## src/rtl/mem_return_router.sv

```systemverilog
// Memory-side responder for the multiplexed VGA/IO request bus: launches RAM accesses,
// tags reads with their requester and routes returned words back to the right port.
module mem_return_router #(
  parameter int ADDR_W = 15,
  parameter int DATA_W = 16,
  parameter int RD_LAT = 2
) (
  input  logic              clk,
  input  logic              rst,
  input  logic [ADDR_W-1:0] addr_in,
  input  logic              vga_sel,
  input  logic              io_sel,
  input  logic              io_we,
  input  logic [DATA_W-1:0] io_wdata,
  output logic [ADDR_W-1:0] ram_addr,
  output logic              ram_en,
  output logic              ram_we,
  output logic [DATA_W-1:0] ram_wdata,
  input  logic [DATA_W-1:0] ram_rdata,
  output logic [DATA_W-1:0] vga_data,
  output logic              vga_valid,
  output logic [DATA_W-1:0] io_data,
  output logic              io_valid,
  output logic              io_ack,
  output logic [2:0]        rd_pending,
  output logic              conflict_err
);

  // Request strobes carry no backpressure: a single asserted select is a request that
  // is always taken on that edge; both asserted is a protocol error and nothing is taken.
  logic sel_conflict;
  logic rd_acc;
  logic wr_acc;

  assign sel_conflict = vga_sel & io_sel;
  assign wr_acc       = io_sel & ~vga_sel & io_we;
  assign rd_acc       = (vga_sel & ~io_sel) | (io_sel & ~vga_sel & ~io_we);

  logic [ADDR_W-1:0] ram_addr_q,  ram_addr_d;
  logic              ram_en_q,    ram_en_d;
  logic              ram_we_q,    ram_we_d;
  logic [DATA_W-1:0] ram_wdata_q, ram_wdata_d;
  logic              io_ack_q,    io_ack_d;
  logic              conflict_q,  conflict_d;

  // Tag pipeline: one entry per RAM latency stage, plus the return-capture slot.
  logic [RD_LAT-1:0] tag_vld_q, tag_vld_d;
  logic [RD_LAT-1:0] tag_vga_q, tag_vga_d;
  logic              ret_vld_q, ret_vld_d;
  logic              ret_vga_q, ret_vga_d;
  logic              tag_out;

  logic [DATA_W-1:0] vga_data_q,  vga_data_d;
  logic              vga_valid_q, vga_valid_d;
  logic [DATA_W-1:0] io_data_q,   io_data_d;
  logic              io_valid_q,  io_valid_d;
  logic [2:0]        pend_q,      pend_d;

  assign tag_out = tag_vld_q[RD_LAT-1];

  always_comb begin
    ram_addr_d  = ram_addr_q;
    ram_wdata_d = ram_wdata_q;
    ram_en_d    = rd_acc | wr_acc;
    ram_we_d    = wr_acc;
    io_ack_d    = wr_acc;
    conflict_d  = conflict_q | sel_conflict;
    if (rd_acc || wr_acc) begin
      ram_addr_d = addr_in;
    end
    if (wr_acc) begin
      ram_wdata_d = io_wdata;
    end

    tag_vld_d    = tag_vld_q;
    tag_vga_d    = tag_vga_q;
    tag_vld_d[0] = rd_acc;
    tag_vga_d[0] = rd_acc & vga_sel;
    for (int i = 1; i < RD_LAT; i++) begin
      tag_vld_d[i] = tag_vld_q[i-1];
      tag_vga_d[i] = tag_vga_q[i-1];
    end

    // The tag leaving the last stage lines up with ram_rdata one edge later.
    ret_vld_d   = tag_out;
    ret_vga_d   = tag_vga_q[RD_LAT-1];
    vga_valid_d = ret_vld_q & ret_vga_q;
    io_valid_d  = ret_vld_q & ~ret_vga_q;
    vga_data_d  = vga_valid_d ? ram_rdata : vga_data_q;
    io_data_d   = io_valid_d ? ram_rdata : io_data_q;

    pend_d = pend_q + 3'(rd_acc) - 3'(tag_out);
  end

  always_ff @(posedge clk or posedge rst) begin
    if (rst) begin
      ram_addr_q  <= '0;
      ram_en_q    <= 1'b0;
      ram_we_q    <= 1'b0;
      ram_wdata_q <= '0;
      io_ack_q    <= 1'b0;
      conflict_q  <= 1'b0;
      tag_vld_q   <= '0;
      tag_vga_q   <= '0;
      ret_vld_q   <= 1'b0;
      ret_vga_q   <= 1'b0;
      vga_data_q  <= '0;
      vga_valid_q <= 1'b0;
      io_data_q   <= '0;
      io_valid_q  <= 1'b0;
      pend_q      <= '0;
    end else begin
      ram_addr_q  <= ram_addr_d;
      ram_en_q    <= ram_en_d;
      ram_we_q    <= ram_we_d;
      ram_wdata_q <= ram_wdata_d;
      io_ack_q    <= io_ack_d;
      conflict_q  <= conflict_d;
      tag_vld_q   <= tag_vld_d;
      tag_vga_q   <= tag_vga_d;
      ret_vld_q   <= ret_vld_d;
      ret_vga_q   <= ret_vga_d;
      vga_data_q  <= vga_data_d;
      vga_valid_q <= vga_valid_d;
      io_data_q   <= io_data_d;
      io_valid_q  <= io_valid_d;
      pend_q      <= pend_d;
    end
  end

  assign ram_addr     = ram_addr_q;
  assign ram_en       = ram_en_q;
  assign ram_we       = ram_we_q;
  assign ram_wdata    = ram_wdata_q;
  assign vga_data     = vga_data_q;
  assign vga_valid    = vga_valid_q;
  assign io_data      = io_data_q;
  assign io_valid     = io_valid_q;
  assign io_ack       = io_ack_q;
  assign rd_pending   = pend_q;
  assign conflict_err = conflict_q;

endmodule

```

## config.mk

```make
export PLATFORM = ihp-sg13g2
export DESIGN_NAME = mem_return_router
export DESIGN_NICKNAME = d
export VERILOG_FILES = /design/src/rtl/mem_return_router.sv
export SDC_FILE = /design/constraint.sdc
export NUM_CORES = 1
export LEC_CHECK = 0
export BUFFER_PORTS_ARGS = -buffer_cell sg13g2_buf_2
export CORE_MARGIN = 24
export CORE_UTILIZATION = 40
export CTS_CLUSTER_DIAMETER = 30
export CTS_CLUSTER_SIZE = 7
export DETAILED_ROUTE_END_ITERATION = 10
export PLACE_DENSITY = 0.68
export SYNTH_ARGS = -nofsm -noshare
export SYNTH_HDL_FRONTEND = slang
export SYNTH_SLANG_ARGS = --single-unit
```

## constraint.sdc

```tcl
create_clock -name clk -period 5.45 [get_ports clk]
set_clock_uncertainty 0.1 [all_clocks]
set_input_delay 0.8175 -clock clk [delete_from_list [all_inputs] [get_ports clk]]
set_output_delay 0.8175 -clock clk [all_outputs]
set_load 0.02 [all_outputs]
```

Word level (Yosys, flattened, before mapping)
Index checks and enable logic that the tools add are counted.
W data, S select, Z words.
{"block": "totals", "register_bits": 77, "in_bits": 52, "output_inout_bits": 72, "word_cells": 32}
{"block": "classes", "add_sub_neg": 2, "bitwise_logic": 15, "reduce_logical": 1}
{"operator": "$and A1 B1 Y1", "count": 8}
{"operator": "$not A1 Y1", "count": 4}
{"operator": "$add A3 B1 Y3", "count": 1}
{"operator": "$or A1 B1 Y1", "count": 3}
{"operator": "$sub A3 B1 Y3", "count": 1}
{"operator": "$logic_or A1 B1 Y1", "count": 1}

Longest topological paths before layout
Gate-level depths: netlist of run 1.
{"block": "logic_depth", "depth_word": 6, "ltp_mapped": 5}

Worst setup path before layout of run 1
No wires, ideal clock.
{"block": "synth_timing", "kind": "input to register", "from": "input port io_sel", "to": "register ram_addr_q[0], in the netlist ram_addr[0]", "arrival_ns": 1.325, "required_time_ns": 5.228, "path_slack_ns": 3.903, "stages": 5, "n_path_buf": 2, "cell_sequence": "nor2b_2 -> or2_1 -> buf_8 -> buf_16 -> mux2_1"}
{"block": "synth_via", "elab_chain_cells": 4, "word_cells_on_any_way": 7, "classes_between": "6 x bitwise; 1 x reduce/logical"}
{"item": "start: declaration", "line": "12", "rtl": "input logic io_sel,"}
{"item": "$and A1 B1 Y1 / $not A1 Y1 (equally long branches)", "line": "36, 37"}
{"item": "$and A1 B1 Y1", "line": "37", "rtl": "assign rd_acc = (vga_sel & ~io_sel) | (io_sel & ~vga_sel & ~io_we);"}
{"item": "$or A1 B1 Y1", "line": "37"}
{"item": "$logic_or A1 B1 Y1 (*)", "line": "68", "rtl": "if (rd_acc || wr_acc) begin"}
{"item": "end signal: assignment", "line": "113", "rtl": "ram_addr_q <= ram_addr_d;"}
{"item": "end: declaration", "line": "39", "rtl": "logic [ADDR_W-1:0] ram_addr_q, ram_addr_d;"}
Every way passes the cells marked *; elsewhere a longest branch is shown, timed or not.
A chain may end at the register's enable or synchronous reset.

Worst setup path after layout of run 1
{"block": "layout_timing", "from": "register pend_q[1], in the netlist rd_pending[1]", "to": "output port rd_pending[1]"}
{"item": "start: declaration", "line": "57", "rtl": "logic [2:0] pend_q, pend_d;"}
{"item": "start signal: assignment", "line": "127", "rtl": "pend_q <= pend_d;"}
{"item": "end: declaration", "line": "25", "rtl": "output logic [2:0] rd_pending,"}
No word-level cell between the ends.

==> results of run 1 <==
logic make-up after synthesis:
family	synth area share
DFF	0.708
muxes	0.221
AOI/OAI and AO/OA	0.00511
xor gates and xnor gates	0.00817
buffers and inverters	0.0381
and+or+nand+nor	0.0194
power groups by stage:
| stage | Combinational, mW | Sequential, mW | Clock, mW |
|---|---|---|---|
| finish | 0.235 | 0.915 | 0.360 |
| global route | 0.254 | 0.925 | 0.391 |
| CTS | 0.241 | 0.917 | 0.369 |
| floorplan | 0.0819 | 0.973 | 0 |
| global placement | 0.239 | 0.922 | 0 |
| detailed placement | 0.243 | 0.921 | 0 |
cell type report:
| class | count | area [µm²] | area share |
|---|---|---|---|
| Inverter | 6 | 32.7 | 0.00479 |
| Timing Repair Buffer | 142 | 1250 | 0.184 |
| Clock buffer | 17 | 392 | 0.0575 |
| Sequential cell | 77 | 3770 | 0.553 |
| Clock inverter | 3 | 16.3 | 0.00239 |
| Multi-Input combinational cell | 81 | 1350 | 0.198 |
worst min path at each step:
| stage | from | endpoint | slack (ns) | cells after the start |
|---|---|---|---|---|
| final | tag_vld_q[0] | tag_vld_q[1] | 0.09 | 0 |
| after global routing | tag_vga_q[0] | tag_vga_q[1] | 0.10 | 0 |
| after CTS | tag_vld_q[0] | tag_vld_q[1] | 0.09 | 0 |
| after detailed placement | tag_vga_q[1] | ret_vga_q | 0.08 | 0 |
| after global placement | tag_vld_q[0] | tag_vld_q[1] | 0.09 | 0 |
| after floorplan | tag_vga_q[1] | ret_vga_q | 0.08 | 0 |
synthesized netlist by cell type:
cell,instances
sg13g2_buf_8,3
sg13g2_nand2_2,1
sg13g2_xnor2_1,2
sg13g2_nor2_1,2
sg13g2_or2_1,1
sg13g2_nand2b_1,3
sg13g2_a21o_1,1
sg13g2_buf_16,1
sg13g2_buf_4,2
sg13g2_nor2b_2,2
sg13g2_inv_1,6
sg13g2_buf_2,2
sg13g2_and2_1,1
sg13g2_nand2_1,1
sg13g2_xor2_1,1
sg13g2_dfrbpq_1,77
sg13g2_buf_1,1
sg13g2_mux2_1,65
sg13g2_a21o_2,1
layout by cell type, fill, tap and decap left out, types with 2 or more instances in the layout:
cell type,instances
sg13g2_nor2b_2,2
sg13g2_dfrbpq_1,77
sg13g2_mux2_1,65
sg13g2_xnor2_1,2
sg13g2_buf_8,16
sg13g2_buf_2,123
sg13g2_nor2_1,2
sg13g2_inv_1,9
sg13g2_nand2b_1,3
sg13g2_buf_1,19
through the flow:
stage | worst slack, ns | instances | area [µm²] | util | total power [mW]
after detailed placement | 3.54 | 306 | 6410 | 0.508 | 1.16
final | 3.87 | 326 | 6820 | 0.540 | 1.51
after global routing | 3.81 | 326 | 6820 | 0.540 | 1.57
after CTS | 3.85 | 326 | 6820 | 0.540 | 1.53
after floorplan | 2.99 | 173 | 5330 | - | 1.06
after global placement | 3.58 | 306 | 6410 | 0.508 | 1.16
layer usage:
metal	wire (µm)	vias up	GRT usage
Metal3	5570	8	0.103
Metal5	0	-	0
Metal2	4770	749	0.109
Metal1	-	961	-
Metal4	8	0	0
state kept, by name (all words and copies together), names as in the netlist, 2 cells and up:
register,cells
vga_data,16
ram_wdata,16
ram_addr,15
tag_vld_q,2
tag_vga_q,2
io_data,16
rd_pending,3
==> results by stage, run 1 <==
Run status:
- The run finished, with violations left.
- The checks that failed: max-fanout violations.

Synthesis:
- Synthesis instantiated 19 different standard cells from the library.
- The mean cell area of the mapped netlist is 30.8 µm².
- The dominant cell type by area after synthesis is sg13g2_dfrbpq_1.
- By area the synthesized netlist is led by sg13g2_dfrbpq_1 (71%), sg13g2_mux2_1 (22%), sg13g2_buf_8 (1.3%).
- The proportion of netlist area held by the largest area contributor is 0.708.
- The cell area that synthesis handed to floorplanning was 5330 µm².
- The number of synthesis warnings is 1.
- The synthesized design contains 77 register bits.
- The number of nets in the synthesized netlist is 225.
- Synthesis produced 173 cells.
- The share of the Yosys chip area taken by registers is 0.708.

Pwr:
- The static leakage is 415 nW.
- Of the total power, the share spent switching nets is 0.192.
- Cell internal power was estimated by the tool at 1.22 mW.
- The share of power burned in registers is 0.606.
- The total power density per cell area is 221 nW/µm².
- The worst-case IR drop observed on VDD is 1.60 mV.
- The share of total power dissipated in combinational logic is 0.156.
- The power share of the clock group is 0.239.
- In this run the power spent charging and discharging nets is 290 µW.

Clock tree:
- The post-CTS repair timing setup buffer count is 0.
- At the later pin of the worst-skew pair, clock insertion delay measures 0.33 ns.
- After clock tree synthesis, the clock-pin slew on the worst setup and hold paths is 0.03 ns.
- The sink count of the clock tree is 77.
- The total of cells resized after clock tree synthesis is 0.
- The number of hold-repair buffers added at the cts stage is 0.
- The tree is rooted in a sg13g2_buf_4.
- The number of clock buffers added by TritonCTS is 17.
- The longest clock path from root to sink contains 2 buffers.
- The H-tree was split into 4 levels.
- The CTS tree is built.

Critical path:
- The maximum single-stage delay on the critical path is 0.21 ns.
- The number of buffers and inverters on the critical path is 1.
- In this run the register-to-register setup slack is 4.21 ns.
- The worst register-to-register path ends at io_data[7].
- At the worst endpoint, the arrival time is 0.66 ns.
- The endpoint kind of the worst setup timing path is a primary output.
- The critical path class is reg2out.
- The startpoint of the most critical register-to-register path is ret_vga_q.
- In this run the number of cells on the critical path is 1.
- The destination of the critical timing path is rd_pending[1].
- Along the worst path, the maximum fanout reaches 4.
- The kind of start point of the critical path is a register.
- Tracing the worst setup path back leads to its startpoint at rd_pending[1].
- On the critical path the largest part of the delay comes from flip-flops.
- For the worst setup path, the data required time is 4.53 ns.
- Walking the worst path, the cells encountered are buf_2.
- The library cell contributing the largest single delay on the critical path is sg13g2_dfrbpq_1.
- The worst register-to-register path has a depth of 4.

Global routing:
- The first global-routing pass estimated 14800 µm of wire.
- For this run, the total global-route usage over all layers was measured as 0.0531.
- After global routing the overflow that remains totals 0.
- The largest net degree at the start of global routing is 17.
- The number of global-route vias before repair is 2000.
- The number of antenna violations at the first check in global routing is 0.

STA:
- Setup repair after global routing left no endpoint under its margin.
- The headroom to the max-slew limit is 0.902.
- After layout, the minimum clock period comes to 1.58 ns.
- The total count of hold-check failures in the final report is 0.
- Static timing analysis puts the maximum clock frequency at 0.634 GHz.
- Setup violations remaining at the end of the flow were counted as 0.
- The transition at the pin with the smallest max-transition slack is 0.247 ns.
- Across all hold checks on the routed design, the worst slack comes to 0.0904 ns.
- The number of max-fanout violations in the final report is 1.
- The final period utilization is 0.290.
- In the final timing run, aggregate negative setup slack is 0 ns.
- The number of slew-limit violations in the final report is 0.

Routing:
- The routed length per placed instance is 31.7 µm.
- The first TritonRoute pass finished after 4 iterations.
- The detailed-route vias per instance is 5.27.
- Detailed routing inserted a total of 1718 vias.
- In this run the remaining antenna-violating nets after routing total 0.
- The residual DRC count is 0.
- The first routing iteration left 86 violations.
- The total routed wirelength is 10300 µm.

Die:
- The area of the core region is 12600 µm².
- The die covers 26700 µm².
- The design received a total of 0 well taps at floorplan.
- The number of rows created at floorplan is 29.
- The die boundary width is 163 µm.
- 124 I/O pins were placed.
- Measured along the y axis, the die boundary spans 163 µm.
- The initial cell density of the core is 0.422.

Cells and area:
- The number of inserted filler cells in the final layout is 662.
- The area growth from synthesis to final layout is 28.0%.
- For this run, the post-layout net count is 377.
- The number of antenna diodes in the final layout is 0.
- The share of post-route cells with drive strength above 1 is 0.442.

Placement:
- The count of buffers inserted at the top-level ports is 123.
- The congestion estimate from routability-driven global placement came to 0.582.
- The detailed-placement wirelength estimate is 8560 µm.

Flow run:
- The max-cap violation count is 0.

Worst hold path:
- The tightest min-delay check is of the reg2reg type.
(Power assumes the default switching activity.)
==> run 2: changes to the inputs <==
==> constraint.sdc (replaced) <==
create_clock -name clk -period 1.64 [get_ports clk]
set_clock_uncertainty 0.1 [all_clocks]
set_input_delay 0.246 -clock clk [delete_from_list [all_inputs] [get_ports clk]]
set_output_delay 0.246 -clock clk [all_outputs]
set_load 0.02 [all_outputs]
==> run 2 against run 1 <==
  * The flow still finishes with violations (max-fanout violations)
  * Largest power group unchanged
  * Critical path type is now in2reg
  * Critical endpoint is now ram_addr[7]
  * First-iteration DRC count is 2.3% lower
  * Flip-flop and latch count stayed put
  * Setup slack worse by 3.5 ns
  * Sequential share of layout area is 5.9 points lower
==> results by stage, run 2 (synthesis results as in run 1) <==
STA:
- The total count of hold-check failures in the final report is 0.
- Setup repair after global routing left no endpoint under its margin.
- The smallest clock period supported by the final layout is computed as 1.27 ns.
- In the finished design, the share of the clock period the worst path needs comes to 0.772.
- The transition at the pin with the smallest max-transition slack is 0.244 ns.
- Based on the critical path, the design can be clocked at up to 0.790 GHz.
- The setup TNS after final layout is 0 ns.
- The number of slew-limit violations in the final report is 0.
- The number of max-fanout violations in the final report came to 1.
- The headroom to the max-slew limit is 0.903.
- Setup violations remaining at the end of the flow were counted as 0.

Placement:
- Buffers placed on the I/O ports in this run total 123.
- The congestion estimate from routability-driven global placement came to 0.562.
- The cell count after placement is 309.
- In this run the cell area measured after placement is 6440 µm².
- Once detailed placement completed, the half-perimeter wirelength came to 8620 µm.

Cells and area:
- With fillers left out, the area of the finished cells amounts to 7630 µm².
- Once layout is complete, the utilization of the core stands at 0.604.
- The library cells used most frequently in the layout, excluding fill and tap cells, are sg13g2_buf_2 (126), sg13g2_dfrbpq_1 (77), sg13g2_mux2_1 (65).
- The total inserted antenna cells is 0.
- Leaving out fill and tap cells, the most frequent cell in the layout is sg13g2_buf_2.
- After the flow finishes, the layout carries non-filler instances totaling 377.
- The share of post-route cells with drive strength above 1 is 0.393.
- The number of nets in the layout is 428.
- The area growth from synthesis to final layout is 43.2%.

Routing:
- The count of nets left with antenna violations after detail routing is 0.
- After detailed routing, the number of remaining DRC violations is 0.
- The pre-antenna-repair detailed-routing pass consisted of 4 iterations.
- The detailed-route vias per instance is 5.12.
- The routed wire length on Metal3 is 5230 µm.
- After detailed routing, the wire length on Metal2 is 6400 µm.
- The highest metal layer with signal wires is Metal4.
- The routed length per placed instance is 30.9 µm.
- Summed over all nets, wire length on Metal4 after detailed routing comes to 12 µm.
- In this run, the number of DRC markers left after iteration 0 of detailed routing was 84.
- The total routed wirelength is 11600 µm.
- Detailed routing inserted a total of 1929 vias.

Critical path:
- The startpoint of the most critical register-to-register path is ret_vga_q.
- STA classifies the critical path endpoint as a register.
- The critical path class is in2reg.
- In this run the register-to-register setup slack is 0.58 ns.
- STA puts the critical path data arrival time at 1.38 ns.
- The data required time of the worst path is 1.75 ns.
- The worst register-to-register path ends at io_data[2].
- The maximum fanout along the worst path is 8.
- The kind of start point of the critical path is a primary input.
- The worst reg-to-reg path cell count is 3.

Worst hold path:
- The path with the worst hold slack has its endpoint at ram_addr[7].
- Along the worst hold path, the cell count comes to 2.
- The startpoint identified for the worst hold timing path is addr_in[7].
- The tightest min-delay check is of the in2reg type.

Die:
- Measured along the y axis, the die boundary spans 163 µm.
- The core region is 12600 µm².
- The floorplan has 29 rows.
- In this run the horizontal extent of the chip is 163 µm.
- The inserted tap cell count is 0.
- The initial utilization of the core area, before any placement, comes to 0.422.
- The area enclosed by the die boundary is 26700 µm².
- The number of primary I/O pins is 124.

Global routing:
- The first global-routing pass estimated 16100 µm of wire.
- The number of global-route vias before repair is 2115.
- The largest net degree at the start of global routing is 17.
- The overall overflow remaining after global route is 0.
- In the global route stage, overall resource usage came out at 0.0577.
- The number of antenna violations at the first check in global routing was 0.

Clock tree:
- The clock-pin transition on the worst setup and hold timing paths is 0.03 ns.
- The cell at the root of the clock tree is sg13g2_buf_4.
- TritonCTS built the clock tree.
- The maximum buffer depth of the clock tree is 2.
- The count of H-tree levels built during CTS is 4.
- The clock latency at the later pin of the worst-skew pair is 0.33 ns.
- For this design, the sink count on the clock tree is 77.
- The clock buffer count from CTS is 17.

Run status:
- The final reports fail on max-fanout violations.
- The flow ran to the end, but the final reports show violations.

Pwr:
- For this design the static power due to leakage is 384 nW.
- In this run the power density over the cells is 671 nW/µm².
- Across the VDD grid, the largest voltage drop is 5.22 mV.

Flow run:
- The max-cap violation count is 0.
[run 2: cell count changes in the layout (fill, tap and decap cells not counted), sizes merged]
cell	previous run	this run
dlygate4sd3	0	48
buf	159	162
[run 2: worst max-delay path by stage]
| stage | startpoint | to | slack, ns | depth (start not counted) |
|---|---|---|---|---|
| after floorplan | rst | conflict_err | 0.42 | 1 |
| after global placement | io_sel | ram_addr[6] | 0.43 | 5 |
| after detailed placement | io_sel | ram_addr[5] | 0.40 | 5 |
| after CTS | io_sel | ram_addr[7] | 0.37 | 6 |
| after global routing | io_sel | ram_addr[7] | 0.31 | 6 |
| final | io_sel | ram_addr[7] | 0.37 | 6 |
[run 2: stage by stage]
stage | power (mW) | hold WS (ns) | setup slack (ns)
finish | 5.12 | 0.0302 | 0.374
global placement | 3.85 | 0.0846 | 0.432
detailed placement | 3.87 | 0.0853 | 0.404
CTS | 5.12 | 0.000264 | 0.373
global route | 5.33 | 0.00392 | 0.306
floorplan | 3.50 | 0.0836 | 0.417
[run 2: report_power, final]
group          switching, mW  internal (mW)
logic                  0.414          0.451
registers              0.115           2.93
clock network          0.477          0.739
[run 2: worst max-delay path, stage by stage]
cell and delay, ns:
sg13g2_dlygate4sd3_1 0.35, sg13g2_buf_2 0.09, sg13g2_nor2b_2 0.13, sg13g2_or2_1 0.13, sg13g2_buf_1 0.22, sg13g2_mux2_1 0.21
[run 2: routing by layer]
layer	track usage	vias to the layer above
Metal1	-	1057
Metal2	0.137	868
Metal3	0.0972	4
Metal4	0	0
Metal5	0	-
[run 2: final cells by class]
class | count | area, µm²
flip-flops and latches | 77 | 3770
fillers | 605 | 5000
inverters | 6 | 34.5
repair buffers | 193 | 2060
multi-input cells | 81 | 1350
clock inverters | 3 | 16.3
clock buffers | 17 | 392
[run 2: timing repair]
item,in CTS,in global routing
endpoints found under the hold margin,22,38
resized for setup,0,0
setup buffers,0,0
hold buffers,23,25
==> run 3: changes to the inputs <==
==> constraint.sdc (replaced) <==
create_clock -name clk -period 1.33 [get_ports clk]
set_clock_uncertainty 0.1 [all_clocks]
set_input_delay 0.1995 -clock clk [delete_from_list [all_inputs] [get_ports clk]]
set_output_delay 0.1995 -clock clk [all_outputs]
set_load 0.02 [all_outputs]
==> run 3 against run 2 <==
  * Register-to-register slack got worse by 0.16 ns
  * Critical endpoint is now ram_addr[9]
  * Count of clock-buffer cells in the layout stayed put
  * Combinational power up 26%
  * Sequential share of layout area is 0.85 points lower
  * The run still ends with max-fanout violations unresolved
  * Non-clock buffer count increased by 10
==> results by stage, run 3 (synthesis results as in run 1) <==
Pwr:
- In this run the power density over the cells is 813 nW/µm².
- The maximum vdd ir drop is 6.52 mV.
- The overall power consumption is 6.31 mW.
- The static leakage is 382 nW.

Critical path:
- The worst-case register-to-register setup slack is 0.42 ns.
- The reg-to-reg critical path endpoint is io_data[6].
- The worst reg-to-reg path cell count is 3.
- Data on the critical path arrives at its endpoint at 1.27 ns.
- The kind of start point of the critical path is a primary input.
- STA classifies the critical path endpoint as a register.
- For the worst setup path, the data required time is 1.43 ns.
- The worst setup path is of the in2reg kind.
- Along the worst path, the maximum fanout reaches 6.
- The worst register-to-register path begins at ret_vga_q.

Clock tree:
- The clock-pin transition on the worst setup and hold timing paths is 0.03 ns.
- CTS built an H-tree with a depth of 4.
- The clock passes through at most 2 buffers.
- The tree is rooted in a sg13g2_buf_4.
- The clock latency at the later pin of the worst-skew pair is 0.33 ns.
- The sink count of the clock tree is 77.
- After clock tree synthesis, the repair step resized 0 gates.
- The CTS tree is built.
- Counting the buffers created by CTS gives 17.

Placement:
- OpenSTA, run right after detailed placement, puts the worst setup slack at 0.201 ns.
- The count of buffers inserted at the top-level ports is 123.
- Detailed placement finished with a half-perimeter wire length of 8970 µm.
- Routability-driven placement finished with a final weighted congestion of 0.562.

Die:
- The die height is 163 µm.
- Pin placement for this block handled 124 I/O pins.
- The area enclosed by the die boundary is 26700 µm².
- The inserted tap cell count is 0.
- In this run the horizontal extent of the chip is 163 µm.
- The number of rows created at floorplan is 29.
- The area of the core region is 12600 µm².
- For this configuration, the core starts out at a cell density of 0.422.

Cells and area:
- The total inserted antenna cells is 0.
- The area growth from synthesis to layout is 45.8%.
- The leading cell type in the layout, fill and taps excluded is sg13g2_buf_2.
- Of the cells placed in the final design, the portion with a size suffix greater than 1 is 0.395.
- The number of nets in the layout is 438.
- In the layout the commonest cells are sg13g2_buf_2 (128), sg13g2_dfrbpq_1 (77), sg13g2_mux2_1 (65).

STA:
- Setup violations remaining at the end of the flow were counted as 0.
- Dividing the final minimum period by the clock period gives 0.879.
- The total count of hold-check failures in the final report is 0.
- The final critical-path setup slack is 0.161 ns.
- The post-layout minimum cycle time is 1.17 ns.
- The number of slew-limit violations in the final report came to 0.
- The number of max-fanout violations in the final report is 1.
- The setup TNS after final layout is 0 ns.
- For the pin with the worst max-slew slack, the measured transition is 0.240 ns.
- Based on the critical path, the design can be clocked at up to 0.856 GHz.
- Setup repair after global routing left no endpoint under its margin.
- Headroom to the max-slew limit came out at 0.904.

Routing:
- In this run, the number of DRC markers left after iteration 0 of detailed routing was 76.
- Once detail routing completed, the nets flagged for antenna violations numbered 0.
- Across all layers, the routed design uses 1972 vias.
- The residual DRC count is 0.
- The first-pass iteration count of the detailed router is 4.
- The detailed-route vias per instance is 5.10.
- The final layout contains routed wiring with a total length of 11700 µm.
- The routed length per placed instance is 30.3 µm.

Global routing:
- Entering global routing, the biggest net connects 17 pins.
- The number of global-route vias before repair was 2290.
- The overall overflow remaining after global route is 0.
- The first global-routing pass estimated 17300 µm of wire.
- In the global route stage, overall resource usage came out at 0.0610.
- The number of antenna violations at the first check in global routing is 0.

Worst hold path:
- The terminating pin of the worst hold path is tag_vld_q[0].
- The worst hold path begins at io_we.
- Along the worst hold path, the cell count comes to 3.
- In this run the worst hold path is classified as in2reg.

Flow run:
- Across the run, the number of max-cap violations was 0.

Run status:
- The run finished, with violations left.
- The checks that failed: max-fanout violations.
[run 3: final cells by class]
cell class,count,area [µm²]
Multi-Input combinational cell,81,1350
Sequential cell,77,3770
Inverter,6,34.5
Fill cell,580,4860
Clock buffer,17,392
Clock inverter,3,16.3
Timing Repair Buffer,203,2200
[run 3: repair_timing]
action                                 in CTS  in global routing
setup buffers                               0                  0
endpoints found under the hold margin      65                  0
hold buffers                               50                  0
[run 3: where the power goes]
part	switching (mW)	total, mW	internal, mW
logic	0.516	1.09	0.571
clock network	0.563	1.47	0.911
registers	0.142	3.75	3.61
[run 3: stage by stage]
stage / hold slack, ns / utilization / cell area, µm² / cells
2_1_floorplan: 0.0836 / - / 5330 / 173
3_3_place_gp: 0.0842 / 0.518 / 6540 / 317
3_5_place_dp: 0.0848 / 0.518 / 6540 / 317
4_1_cts: 0.0510 / 0.615 / 7770 / 387
5_1_grt: 0.0484 / 0.615 / 7770 / 387
6_report: 0.0679 / 0.615 / 7770 / 387
[run 3: worst max-delay path by stage]
stage,end,slack [ns],cells past startpoint,from
finish,ram_addr[9],0.16,6,io_sel
global route,ram_addr[9],0.14,6,io_sel
CTS,ram_addr[9],0.18,6,io_sel
detailed placement,ram_addr[9],0.20,5,io_sel
global placement,ram_addr[7],0.23,5,io_sel
floorplan,conflict_err,0.15,1,rst
[run 3: critical path, stage by stage]
cell and delay, ns:
sg13g2_dlygate4sd3_1 0.35, sg13g2_buf_2 0.09, sg13g2_nor2b_2 0.13, sg13g2_or2_1 0.20
sg13g2_buf_8 0.13, sg13g2_mux2_1 0.16
[run 3: layer usage]
layer   up-vias  wire length (µm)  track usage  part of all wire
Metal5        -                 0            0                 0
Metal4        0                79      0.00136            0.0067
Metal3        6              5030       0.0950              0.43
Metal2      883              6640        0.154              0.57
Metal1     1083                 -            -                 -
